### src/rtl/lane_serial_divider.sv
// Radix-2 restoring serial divider (DIVU/DIV/REMU/REM) with valid/ready handshakes and flush.
// Define LANE_SERDIV_EARLY_TERM_EN to skip the dividend's leading zeros and shorten DIVIDE.
module lane_serial_divider #(
  parameter int WIDTH   = 64,
  parameter int IdWidth = 4
) (
  input  logic               clk_i,
  input  logic               rst_ni,
  input  logic [IdWidth-1:0] id_i,
  input  logic [WIDTH-1:0]   op_a_i,
  input  logic [WIDTH-1:0]   op_b_i,
  input  logic [1:0]         opcode_i,
  input  logic               in_vld_i,
  output logic               in_rdy_o,
  input  logic               flush_i,
  output logic               out_vld_o,
  input  logic               out_rdy_i,
  output logic [IdWidth-1:0] id_o,
  output logic [WIDTH-1:0]   res_o
);

  localparam int CntWidth = $clog2(WIDTH) + 1;

  localparam logic [1:0] IDLE   = 2'd0;
  localparam logic [1:0] DIVIDE = 2'd1;
  localparam logic [1:0] FINISH = 2'd2;

  logic [1:0]          state_q, state_d;
  logic [CntWidth-1:0] cnt_q, cnt_d;
  logic [WIDTH-1:0]    dividend_q, dividend_d;
  logic [WIDTH-1:0]    rem_q, rem_d;
  logic [WIDTH-1:0]    divisor_q, divisor_d;
  logic                negQuot_q, negQuot_d;
  logic                negRem_q, negRem_d;
  logic                isRem_q, isRem_d;
  logic                divZero_q, divZero_d;
  logic [IdWidth-1:0]  id_q, id_d;

  logic                aNeg, bNeg;
  logic [WIDTH-1:0]    aMag, bMag;
  logic [CntWidth-1:0] startCnt;
  logic [WIDTH-1:0]    startDividend;
  logic [WIDTH:0]      remShift;
  logic                stepGe;
  logic [WIDTH-1:0]    stepDiff;
  logic [WIDTH-1:0]    quotFix, remFix;

`ifdef LANE_SERDIV_EARLY_TERM_EN
  logic [CntWidth-1:0] lzcVal;

  function automatic logic [CntWidth-1:0] countLeadingZeros(input logic [WIDTH-1:0] v);
    logic [CntWidth-1:0] n;
    logic                found;
    n     = '0;
    found = 1'b0;
    for (int i = WIDTH - 1; i >= 0; i--) begin
      if (!found) begin
        if (v[i]) found = 1'b1;
        else      n = n + CntWidth'(1);
      end
    end
    return n;
  endfunction
`endif

  // Signed requests are divided as magnitudes; the signs are reapplied when the result is read out.
  always_comb begin
    aNeg = opcode_i[0] & op_a_i[WIDTH-1];
    bNeg = opcode_i[0] & op_b_i[WIDTH-1];
    aMag = aNeg ? -op_a_i : op_a_i;
    bMag = bNeg ? -op_b_i : op_b_i;
`ifdef LANE_SERDIV_EARLY_TERM_EN
    lzcVal        = countLeadingZeros(aMag);
    startCnt      = (lzcVal == CntWidth'(WIDTH)) ? CntWidth'(1) : CntWidth'(WIDTH) - lzcVal;
    startDividend = aMag << lzcVal;
`else
    startCnt      = CntWidth'(WIDTH);
    startDividend = aMag;
`endif
  end

  // The dividend register shifts out its top bit each step while quotient bits fill it from below.
  always_comb begin
    remShift = {rem_q, dividend_q[WIDTH-1]};
    stepGe   = remShift >= {1'b0, divisor_q};
    stepDiff = remShift[WIDTH-1:0] - divisor_q;
  end

  always_comb begin
    state_d    = state_q;
    cnt_d      = cnt_q;
    dividend_d = dividend_q;
    rem_d      = rem_q;
    divisor_d  = divisor_q;
    negQuot_d  = negQuot_q;
    negRem_d   = negRem_q;
    isRem_d    = isRem_q;
    divZero_d  = divZero_q;
    id_d       = id_q;
    if (flush_i) begin
      state_d = IDLE;
    end else begin
      case (state_q)
        IDLE: begin
          if (in_vld_i) begin
            state_d    = DIVIDE;
            cnt_d      = startCnt;
            dividend_d = startDividend;
            rem_d      = '0;
            divisor_d  = bMag;
            negQuot_d  = aNeg ^ bNeg;
            negRem_d   = aNeg;
            isRem_d    = opcode_i[1];
            divZero_d  = (op_b_i == '0);
            id_d       = id_i;
          end
        end
        DIVIDE: begin
          dividend_d = {dividend_q[WIDTH-2:0], stepGe};
          rem_d      = stepGe ? stepDiff : remShift[WIDTH-1:0];
          cnt_d      = cnt_q - CntWidth'(1);
          if (cnt_q == CntWidth'(1)) state_d = FINISH;
        end
        FINISH: begin
          if (out_rdy_i) state_d = IDLE;
        end
        default: state_d = IDLE;
      endcase
    end
  end

  always_ff @(posedge clk_i or negedge rst_ni) begin
    if (!rst_ni) begin
      state_q    <= IDLE;
      cnt_q      <= '0;
      dividend_q <= '0;
      rem_q      <= '0;
      divisor_q  <= '0;
      negQuot_q  <= 1'b0;
      negRem_q   <= 1'b0;
      isRem_q    <= 1'b0;
      divZero_q  <= 1'b0;
      id_q       <= '0;
    end else begin
      state_q    <= state_d;
      cnt_q      <= cnt_d;
      dividend_q <= dividend_d;
      rem_q      <= rem_d;
      divisor_q  <= divisor_d;
      negQuot_q  <= negQuot_d;
      negRem_q   <= negRem_d;
      isRem_q    <= isRem_d;
      divZero_q  <= divZero_d;
      id_q       <= id_d;
    end
  end

  // Divide by zero forces an all-ones quotient; min / -1 falls out naturally from magnitude arithmetic.
  always_comb begin
    quotFix = divZero_q ? '1 : (negQuot_q ? -dividend_q : dividend_q);
    remFix  = negRem_q ? -rem_q : rem_q;
    res_o   = (state_q == FINISH) ? (isRem_q ? remFix : quotFix) : '0;
  end

  assign in_rdy_o  = (state_q == IDLE);
  assign out_vld_o = (state_q == FINISH);
  assign id_o      = id_q;

endmodule
### config.mk
export PLATFORM = ihp-sg13g2
export DESIGN_NAME = lane_serial_divider
export DESIGN_NICKNAME = d
export VERILOG_FILES = /design/src/rtl/lane_serial_divider.sv
export SDC_FILE = /design/constraint.sdc
export NUM_CORES = 1
export LEC_CHECK = 0
export ABC_AREA = 1
export BUFFER_PORTS_ARGS = -buffer_cell sg13g2_buf_2
export CORE_ASPECT_RATIO = 1.4
export CORE_MARGIN = 20
export CORE_UTILIZATION = 30
export DETAILED_ROUTE_END_ITERATION = 6
export GPL_TIMING_DRIVEN = 0
export SYNTH_ARGS = -nofsm -noshare
export SYNTH_HDL_FRONTEND = slang
export SYNTH_SLANG_ARGS = --single-unit
### constraint.sdc
create_clock -name clk_i -period 5.1 [get_ports clk_i]
set_input_delay 0.51 -clock clk_i [delete_from_list [all_inputs] [get_ports clk_i]]
set_output_delay 0.51 -clock clk_i [all_outputs]
set_load 0.05 [all_outputs]
==> results of run 1 <==
==> final cells by class <==
type	instances	area (sq um)	share of cell area (%)
Clock inverter	1	5.44	0.0140
Sequential cell	209	10200	26.4
Buffer	167	1640	4.22
Timing Repair Buffer	387	3260	8.41
Clock buffer	34	1540	3.98
Inverter	382	2170	5.60
Multi-Input combinational cell	2168	19900	51.4
==> worst max-delay path: cells and delay by family (launching register included) <==
family,cells,cell delay [ns]
AOI/OAI and AO/OA,2,0.22
xor gates and xnor gates,1,0.10
DFF,1,0.18
buffers and inverters,6,0.56
and+or+nand+nor,29,2.97
==> registers in the layout, summed over array words and instances (netlist names) <==
signal,flops
id_o,4
negQuot_q,1
divisor_q,64
state_q,2
rem_q,64
negRem_q,1
dividend_q,64
isRem_q,1
cnt_q,7
divZero_q,1
==> metrics by stage <==
| stage | total power, uW | cell area [sq um] | TNS, ns |
|---|---|---|---|
| global placement | 8320 | 35800 | 0 |
| CTS | 10100 | 38500 | 0 |
| floorplan | 6980 | 33900 | 0 |
| finish | 10200 | 38800 | 0 |
| detailed placement | 8630 | 36900 | 0 |
| global route | 11000 | 38800 | -0.274 |
==> synth_stat cells (all sizes together) <==
| cell | n |
|---|---|
| a21o | 10 |
| nor3 | 62 |
| nand2b | 40 |
| xnor2 | 163 |
| nor2 | 411 |
| nand4 | 17 |
| nand3 | 131 |
| xor2 | 40 |
| a221oi | 42 |
| inv | 382 |
| and2 | 17 |
| and3 | 8 |
| dfrbpq | 209 |
| mux2 | 4 |
| nor4 | 9 |
| nand2 | 514 |
| nand3b | 12 |
| buf | 167 |
| o21ai | 305 |
| a22oi | 6 |
| nor2b | 19 |
| a21oi | 358 |
==> logic make-up (layout without fill, tap and decap cells) <==
logic type	count (synthesis)	after routing
buf+inv	549	971
xor+xnor	203	203
mux	4	4
simple gates	1240	1240
flops	209	209
compound gates	721	721
==> final timing paths <==
path	endpoint	slack, ns
worst max-delay path	res_o[60]	0.29
worst min-delay path	rem_q[61]$_DFFE_PN0P_	0.29
worst max register to register	rem_q[6]$_DFFE_PN0P_	0.76
worst min register to register	rem_q[61]$_DFFE_PN0P_	0.29
max in group asynchronous	dividend_q[10]$_DFFE_PN0P_	3.38
min in group asynchronous	rem_q[32]$_DFFE_PN0P_	0.86
==> power groups by stage <==
stage	combinational, uW	sequential (uW)	clock (uW)
global placement	4820	3500	0
detailed placement	5140	3490	0
CTS	5170	3480	1490
finish	5280	3470	1490
floorplan	3540	3440	0
global route	5870	3530	1560
==> per-layer routing <==
layer | up-vias | wire length (microns) | global-route usage [%]
Metal2 | 9344 | 50200 | 23.2
Metal1 | 10500 | - | -
Metal3 | 799 | 41800 | 13.4
Metal4 | 4 | 8140 | 0.518
Metal5 | - | 9 | 0
==> timing repair <==
| item | CTS | global route |
|---|---|---|
| setup buffers | 0 | 28 |
| resized for setup | 0 | 19 |
| setup endpoints to repair | 0 | 22 |
==> key figures, run 1 <==
Outcome
  • Status: completed

Layout
  • Antenna diodes: 0
  • Utilization after layout: a little over a third
  • Final non-filler cell total: approximately 3300
  • Area Overhead vs Synth: 14.3%
  • Layout Nets: approximately 3500
  • # fillers: between 7000 and 8000
  • Share of cells above drive strength 1: between 10% and 20%
  • Commonest non-fill, non-tap cell in the layout: nand2_1
  • Most frequent cells in the layout: nand2_1, nor2_1, a21oi_1

Power
  • Psw: 4270 uW
  • Combinational Power Share: 51.5%
  • Pleak: about 4.7 uW
  • VDD IR max: 10.9 mV
  • Part of the power in the clock network: approximately 15%
  • Int Power: between 5000 and 6000 uW
  • Power Density: roughly 260 nW/um^2
  • Switching Fraction: approximately two fifths
  • Reg power frac: around a third

Setup path
  • Slowest CP cell: nand4_1
  • Setup crit start kind: register
  • Setup crit end kind: output port
  • WS Path Type: reg2out
  • Required time of the critical path: roughly 4.6 ns
  • R2R Path Start: dividend_q[63]$_DFFE_PN0P_
  • Crit-path max cell delay: 0.19 ns
  • Worst EP arrival: 4.30 ns
  • CP Launch Point: rem_q[1]$_DFFE_PN0P_
  • Reg2reg path depth: 45
  • Cell repeated most along the worst path: nand2_2
  • Max FO, Critical Path: 5

Timing
  • Fmax: 208 MHz
  • Slew at the pin with the worst max-slew slack: 0.429 ns
  • Final slew viol count: 0
  • Period utilisation layout: between 90% and 100%
  • Max-fanout violation count: 0
  • Setup ws final: about 0.29 ns
  • Clock skew: 0.00820 ns
  • Final setup vio count: 0
  • Hold Vio Cnt, Final: 0
  • Rel. slew slack: between 80 and 90%
  • Minimum clock period: between 4 and 5 ns
  • Hold_ws: roughly 0.3 ns

Clock tree
  • Root Buffer: buf_16
  • CTS H-tree lvls: 2
  • TritonCTS Buffers: 32
  • Clock Path Buffers: 3
  • Worst-skew pair later-pin latency: about 0.26 ns
  • Worst-path clk slew: 0.03 ns
  • TritonCTS clock tree: built
  • CTS Hold Bufs: 0
  • CTS sink count: between 200 and 250

Synthesis
  • Synth Cell Area: approximately 34000 sq um
  • YS warnings: 1
  • Compound-Gate Fraction of Synth Area: 20.1%
  • Post-synthesis mux area share: 0.214%
  • Main combinational cell family by area after synthesis: simple AND/OR/NAND/NOR gates
  • Yosys top cell by area: dfrbpq_1
  • Avg Cell Area, Syn: about 12 sq um
  • Register area share after synthesis: between 30% and 40%
  • Synth Register Bits: roughly 210
  • Simple-Gate Fraction of Synth Area: 29.6%
  • Synth area leaders: dfrbpq_1, nand2_1, a21oi_1
  • XOR/XNOR share of the synthesized area: around 8.7%
  • Unique masters post-synth: 35
  • Synth Instances: just under 3000
  • Syn nets: 3065
  • Yosys top cell area share: a little under a third

Placement
  • Cell count after placement: between 3000 and 4000
  • Place WS: about 0.45 ns
  • Placer Congestion: around 0.53
  • Post-DP HPWL: 86400 microns
  • Buffers on Ports: 204

Die
  • Die Y: around 440 microns
  • Die Wd: roughly 320 microns
  • Total core area: between 100000 and 150000 sq um
  • Area of the die: about 140000 sq um
  • Tap Count: 0
  • Io pins: ~210
  • Initial core utilization: 30.4%
  • # rows: 104

Route
  • DRC: 0
  • Via count: 20600
  • Initial DRC Count: around 1400
  • Drt via density: between 6 and 7
  • Drt pass-1 iters: 5
  • Wire per inst: 29.9 microns
  • Final ANT Viol Nets: 0
  • Total Routed Length: around 100000 microns

Worst hold path
  • Hold Crit Start: rem_q[61]$_DFFE_PN0P_
  • Min-Delay Path Depth: 2
  • Hold Crit Class: reg2reg

Global routing
  • Antenna violations before repair: 0
  • Vias in the first global route: between 15000 and 20000
  • Total Routing Usage GR: a little under a tenth
  • First-pass GRT wire length: roughly 140000 microns
  • Total grt overflow: 0
  • Largest net degree at the start of global routing: 9

Job
  • Max-cap violations: 0
No activity file was read; power rests on OpenSTA's default activity.
==> run 2, diff against run 1 <==
--- a/config.mk
+++ b/config.mk
@@ -12,6 +12,7 @@
 export CORE_UTILIZATION = 30
 export DETAILED_ROUTE_END_ITERATION = 6
 export GPL_TIMING_DRIVEN = 0
+export RECOVER_POWER = 25
 export SYNTH_ARGS = -nofsm -noshare
 export SYNTH_HDL_FRONTEND = slang
 export SYNTH_SLANG_ARGS = --single-unit
==> key figures, run 2 (synthesis results as in run 1) <==
Clock tree
  • Worst-path clk slew: 0.03 ns (about the same)
  • CTS Hold Bufs: 0 (unchanged)
  • CTS sink count: 209 (unchanged)
  • TritonCTS clock tree: built
  • Root Buffer: buf_16
  • TritonCTS Buffers: 32 (unchanged)
  • CTS H-tree lvls: 2 (unchanged)
  • Worst-skew pair later-pin latency: 0.26 ns (about the same)
  • Clock Path Buffers: 3 (unchanged)

Setup path
  • Crit-path max cell delay: 0.19 ns (about the same)
  • Cell repeated most along the worst path: nand2_2
  • Worst EP arrival: 4.28 ns (-0.02 ns)
  • Max FO, Critical Path: 5 (unchanged)
  • WS Path Type: reg2out
  • Setup crit end kind: output port
  • Reg2reg path depth: 46 (+2.2%)
  • Setup crit start kind: register
  • Slowest CP cell: nand2b_2
  • Required time of the critical path: 4.59 ns (about the same)

Die
  • Tap Count: 0 (unchanged)
  • Area of the die: 142000 sq um (unchanged)
  • # rows: 104 (unchanged)
  • Die Wd: 324 microns (unchanged)
  • Die Y: 438 microns (unchanged)
  • Initial core utilization: 30.4% (unchanged)
  • Io pins: 209 (unchanged)
  • Total core area: 112000 sq um (unchanged)

Layout
  • Share of cells above drive strength 1: 11.9% (-0.15 points)
  • Multi-input logic area: 19900 sq um (unchanged)
  • Most frequent cells in the layout: nand2_1, nor2_1, a21oi_1
  • Sequential cell area: 10200 sq um (unchanged)
  • Commonest non-fill, non-tap cell in the layout: nand2_1
  • Utilization after layout: 34.8% (about the same)
  • Largest regs: dividend_q (64), divisor_q (64), rem_q (64)
  • Antenna diodes: 0 (unchanged)
  • Layout Nets: 3486 (unchanged)
  • Area Overhead vs Synth: 14.3% (about the same)
  • # fillers: 7634 (+0.066%)

Timing
  • Rel. slew slack: 82.2% (-0.67 points)
  • Fmax: 209 MHz (+0.40%)
  • Final setup vio count: 0 (unchanged)
  • Minimum clock period: 4.79 ns (-0.0190 ns)
  • Clock skew: 0.00791 ns (-0.000298 ns)
  • Period utilisation layout: 94.0% (-0.37 points)
  • Setup TNS: 0 ns (unchanged)
  • Slew at the pin with the worst max-slew slack: 0.446 ns (+0.0168 ns)
  • Final slew viol count: 0 (unchanged)
  • Max-fanout violation count: 0 (unchanged)
  • Hold Vio Cnt, Final: 0 (unchanged)

Placement
  • Buffers on Ports: 204 (unchanged)
  • Post-DP HPWL: 86400 microns (unchanged)
  • Placer Congestion: 0.532 (unchanged)

Route
  • Via count: 20700 (+0.16%)
  • Total Routed Length: 100000 microns (about the same)
  • Final ANT Viol Nets: 0 (unchanged)
  • Wire per inst: 29.9 microns (about the same)
  • DRC: 0 (unchanged)
  • Drt pass-1 iters: 5 (unchanged)
  • Initial DRC Count: 1487 (+3.0%)
  • Drt via density: 6.17 (+0.16%)

Power
  • Final Power: 10200 uW (about the same)
  • Pleak: 4.68 uW (about the same)
  • VDD IR max: 10.9 mV (about the same)
  • Power Density: 264 nW/um^2 (about the same)

Worst hold path
  • Min-Delay Path Depth: 2 (unchanged)
  • Hold Crit Class: reg2reg

Global routing
  • Total grt overflow: 0 (unchanged)
  • Largest net degree at the start of global routing: 9 (unchanged)
  • Vias in the first global route: 19500 (unchanged)
  • Antenna violations before repair: 0 (unchanged)
  • First-pass GRT wire length: 144000 microns (unchanged)
  • Total Routing Usage GR: 9.01% (unchanged)

Job
  • Max-cap violations: 0 (unchanged)

Outcome
  • Status: completed
## run 2: cell types whose count changed in the layout (fill, tap and decap cells not counted)
| cell | before | now |
|---|---|---|
| buf_1 | 312 | 317 |
| buf_2 | 204 | 199 |
## run 2: power breakdown
part / switching [uW] / total, uW / internal (uW)
registers: 288 / 3480 / 3190
logic: 3470 / 5270 / 1810
clock network: 519 / 1490 / 970
total: 4280 / 10200 / 5960
## run 2: worst paths after layout
check | from | endpoint | slack (ns)
min in group asynchronous | rst_ni | rem_q[32]$_DFFE_PN0P_ | 0.88
min | rem_q[61]$_DFFE_PN0P_ | rem_q[61]$_DFFE_PN0P_ | 0.29
min reg2reg | rem_q[61]$_DFFE_PN0P_ | rem_q[61]$_DFFE_PN0P_ | 0.29
max | rem_q[1]$_DFFE_PN0P_ | res_o[60] | 0.31
max reg2reg | dividend_q[63]$_DFFE_PN0P_ | rem_q[6]$_DFFE_PN0P_ | 0.77
max in group asynchronous | rst_ni | dividend_q[10]$_DFFE_PN0P_ | 3.35
## run 2: critical path: cells and delay by family (launching register included)
kind | cells | cell delay, ns
xor gates and xnor gates | 1 | 0.10
buffers and inverters | 6 | 0.56
AOI/OAI and AO/OA | 2 | 0.22
and+or+nand+nor | 29 | 2.94
DFF | 1 | 0.18
## run 2: routing by layer
metal | global-route usage [%] | wire [microns] | vias up
Metal1 | - | - | 10500
Metal2 | 23.2 | 50000 | 9358
Metal3 | 13.4 | 41900 | 819
Metal4 | 0.518 | 8300 | 2
Metal5 | 0 | 5 | -
## run 2: final cells by class
class	instances	area share (%)
multi-input combinational	2168	51.4
sequential	209	26.4
timing repair buffer	387	8.39
inverter	382	5.61
buffer	167	4.22
clock buffer	34	3.98
clock inverter	1	0.0140
## run 2: through the flow
stage	setup slack, ns	cell area, sq um	hold slack (ns)	std cells
final	0.307	38800	0.292	3348
after global routing	-0.0507	38800	0.309	3348
after CTS	0.139	38500	0.294	3320
after detailed placement	0.454	36900	0.285	3285
after global placement	0.459	35800	0.282	3130
after floorplan	1.03	33900	0.268	2926
## run 2: what timing repair did
item,in CTS,in global routing
endpoints found under the setup margin,0,22
gates resized for setup,0,19
setup buffers,0,28
==> run 3, diff against run 2 <==
--- a/config.mk
+++ b/config.mk
@@ -11,7 +11,6 @@
 export CORE_MARGIN = 20
 export CORE_UTILIZATION = 30
 export DETAILED_ROUTE_END_ITERATION = 6
-export GPL_TIMING_DRIVEN = 0
 export RECOVER_POWER = 25
 export SYNTH_ARGS = -nofsm -noshare
 export SYNTH_HDL_FRONTEND = slang
==> key figures, run 3 (synthesis results as in run 1) <==
Outcome
  • Status: completed

Worst hold path
  • Hold Crit Class: reg2reg

Power
  • Final Power: 9580 uW (-6.5%)
  • Int Power: 5740 uW (-3.7%)
  • Pleak: 4.74 uW (+1.3%)
  • Combinational Power Share: 47.5% (-4.0 points)
  • Switching Fraction: 40.0% (-1.7 points)
  • VDD IR max: 9.12 mV (-16%)
  • Part of the power in the clock network: 15.4% (+0.8 points)
  • Psw: 3830 uW (-10%)
  • Power Density: 255 nW/um^2 (-3.4%)
  • Reg power frac: 37.1% (+3.2 points)

Route
  • Metal4 WL: 2900 microns (-65%)
  • Metal3 WL: 37600 microns (-10%)
  • DRC: 0 (unchanged)
  • Initial DRC Count: 919 (-38%)
  • Total Routed Length: 80900 microns (-19%)
  • Final ANT Viol Nets: 0 (unchanged)
  • Drt via density: 5.86 (-5.1%)
  • Wire length on Metal2: 40300 microns (-19%)
  • Drt pass-1 iters: 4 (-1)
  • Via count: 19000 (-8.1%)
  • Wire per inst: 25.0 microns (-17%)

Global routing
  • Largest net degree at the start of global routing: 9 (unchanged)
  • Grt peak-use layer: Metal2
  • Vias in the first global route: 18700 (-3.9%)
  • Total Routing Usage GR: 7.34% (-1.7 points)
  • Antenna violations before repair: 0 (unchanged)
  • GR Layer Usage Metal2: 17.5% (-5.7 points)
  • First-pass GRT wire length: 124000 microns (-14%)
  • Metal3 Usage GRT: 12.4% (-1.1 points)
  • Total grt overflow: 0 (unchanged)
  • Grt Metal4 use: 0.0301% (-0.49 points)

Job
  • Max-cap violations: 0 (unchanged)

Layout
  • Commonest non-fill, non-tap cell in the layout: nand2_1
  • Layout Nets: 3380 (-3.0%)
  • Area Overhead vs Synth: 10.6%
  • # fillers: 7656 (+0.29%)
  • Largest regs: dividend_q (64), divisor_q (64), rem_q (64)
  • Antenna diodes: 0 (unchanged)
  • Utilization after layout: 33.7% (-1.1 points)
  • Most frequent cells in the layout: nand2_1, nor2_1, a21oi_1
  • Share of cells above drive strength 1: 11.2% (-0.63 points)

Clock tree
  • Worst-skew pair later-pin latency: 0.26 ns (about the same)
  • Clock Path Buffers: 3 (unchanged)
  • CTS Hold Bufs: 0 (unchanged)
  • CTS H-tree lvls: 2 (unchanged)
  • TritonCTS clock tree: built
  • Root Buffer: buf_16
  • TritonCTS Buffers: 32 (unchanged)
  • Worst-path clk slew: 0.03 ns (about the same)
  • CTS sink count: 209 (unchanged)

Setup path
  • Required time of the critical path: 4.59 ns (about the same)
  • Setup crit start kind: register
  • Cell repeated most along the worst path: nand2_2
  • Setup crit end kind: output port
  • Max FO, Critical Path: 5 (unchanged)
  • CP bufs+invs: 5 (-1)
  • Worst EP arrival: 4.21 ns (-0.07 ns)
  • Slowest CP cell: nand4_1
  • Crit-path max cell delay: 0.20 ns (about the same)
  • CP top delay family: simple AND/OR/NAND/NOR gates
  • WS Path Type: reg2out

Die
  • Die Y: 438 microns (unchanged)
  • Die Wd: 324 microns (unchanged)
  • Tap Count: 0 (unchanged)
  • Area of the die: 142000 sq um (unchanged)
  • Io pins: 209 (unchanged)
  • Initial core utilization: 30.4% (unchanged)
  • Total core area: 112000 sq um (unchanged)
  • # rows: 104 (unchanged)

Timing
  • Clock skew: 0.00779 ns (-0.000118 ns)
  • Slew at the pin with the worst max-slew slack: 0.639 ns (+0.193 ns)
  • Fmax: 212 MHz (+1.6%)
  • Max-fanout violation count: 0 (unchanged)
  • Period utilisation layout: 92.5% (-1.4 points)
  • Final slew viol count: 0 (unchanged)
  • Final setup vio count: 0 (unchanged)
  • Rel. slew slack: 74.5% (-7.7 points)
  • Minimum clock period: 4.72 ns (-0.0735 ns)
  • Hold Vio Cnt, Final: 0 (unchanged)
  • RSZ-0062 raised after global routing: true

Placement
  • Post-DP HPWL: 68700 microns (-21%)
  • Placer Congestion: 0.532 (about the same)
  • Buffers on Ports: 208 (+2.0%)
run 3: cell type report:
cell class / instances / area (sq um) / share of cell area (%)
Sequential cell: 209 / 10200 / 27.3
Clock buffer: 34 / 1540 / 4.11
Multi-Input combinational cell: 2168 / 19900 / 53.0
Timing Repair Buffer: 448 / 3690 / 9.82
Inverter: 382 / 2170 / 5.79
Clock inverter: 1 / 5.44 / 0.0145
run 3: power groups by stage:
stage / clock (uW) / combinational (uW) / sequential [uW]
after CTS: 1490 / 4490 / 3570
after floorplan: 0 / 3540 / 3440
final: 1470 / 4550 / 3550
after detailed placement: 0 / 4460 / 3580
after global placement: 0 / 4440 / 3570
after global routing: 1540 / 5140 / 3630
run 3: metal layers:
metal,part of all wire [%],vias up
Metal3,46,401
Metal4,3.6,4
Metal1,-,10300
Metal5,0.082,-
Metal2,50,8327
run 3: metrics by stage:
step                instances  area [sq um]  hold slack (ns)  TNS (ns)  setup slack (ns)
floorplan                2926         33900            0.268         0              1.03
global placement         3179         35700            0.277         0             0.466
detailed placement       3179         35700            0.284         0             0.377
CTS                      3214         37300            0.294         0            0.0620
global route             3242         37500            0.311    -0.119           -0.0280
finish                   3242         37500            0.294         0             0.380
run 3: timing repair:
action                     in CTS  in global routing
resized for setup               0                  6
setup buffers                   0                 28
setup endpoints to repair       0                 22
run 3: final timing paths:
| kind | startpoint | slack [ns] | endpoint | depth (start not counted) |
|---|---|---|---|---|
| min in group asynchronous | rst_ni | 0.67 | negQuot_q$_DFFE_PN0P_ | 1 |
| max in group asynchronous | rst_ni | 3.12 | dividend_q[12]$_DFFE_PN0P_ | 6 |
| worst max register to register | dividend_q[63]$_DFFE_PN0P_ | 0.83 | rem_q[0]$_DFFE_PN0P_ | 44 |
| worst min register to register | rem_q[60]$_DFFE_PN0P_ | 0.29 | rem_q[60]$_DFFE_PN0P_ | 2 |
| worst max-delay path | rem_q[3]$_DFFE_PN0P_ | 0.38 | res_o[60] | 37 |
| worst min-delay path | rem_q[60]$_DFFE_PN0P_ | 0.29 | rem_q[60]$_DFFE_PN0P_ | 2 |
run 3: worst min-delay path, cell delays in order, from the launching register on:
cell and delay (ns):
dfrbpq_1 0.17, nand2_1 0.04, nand2_1 0.04
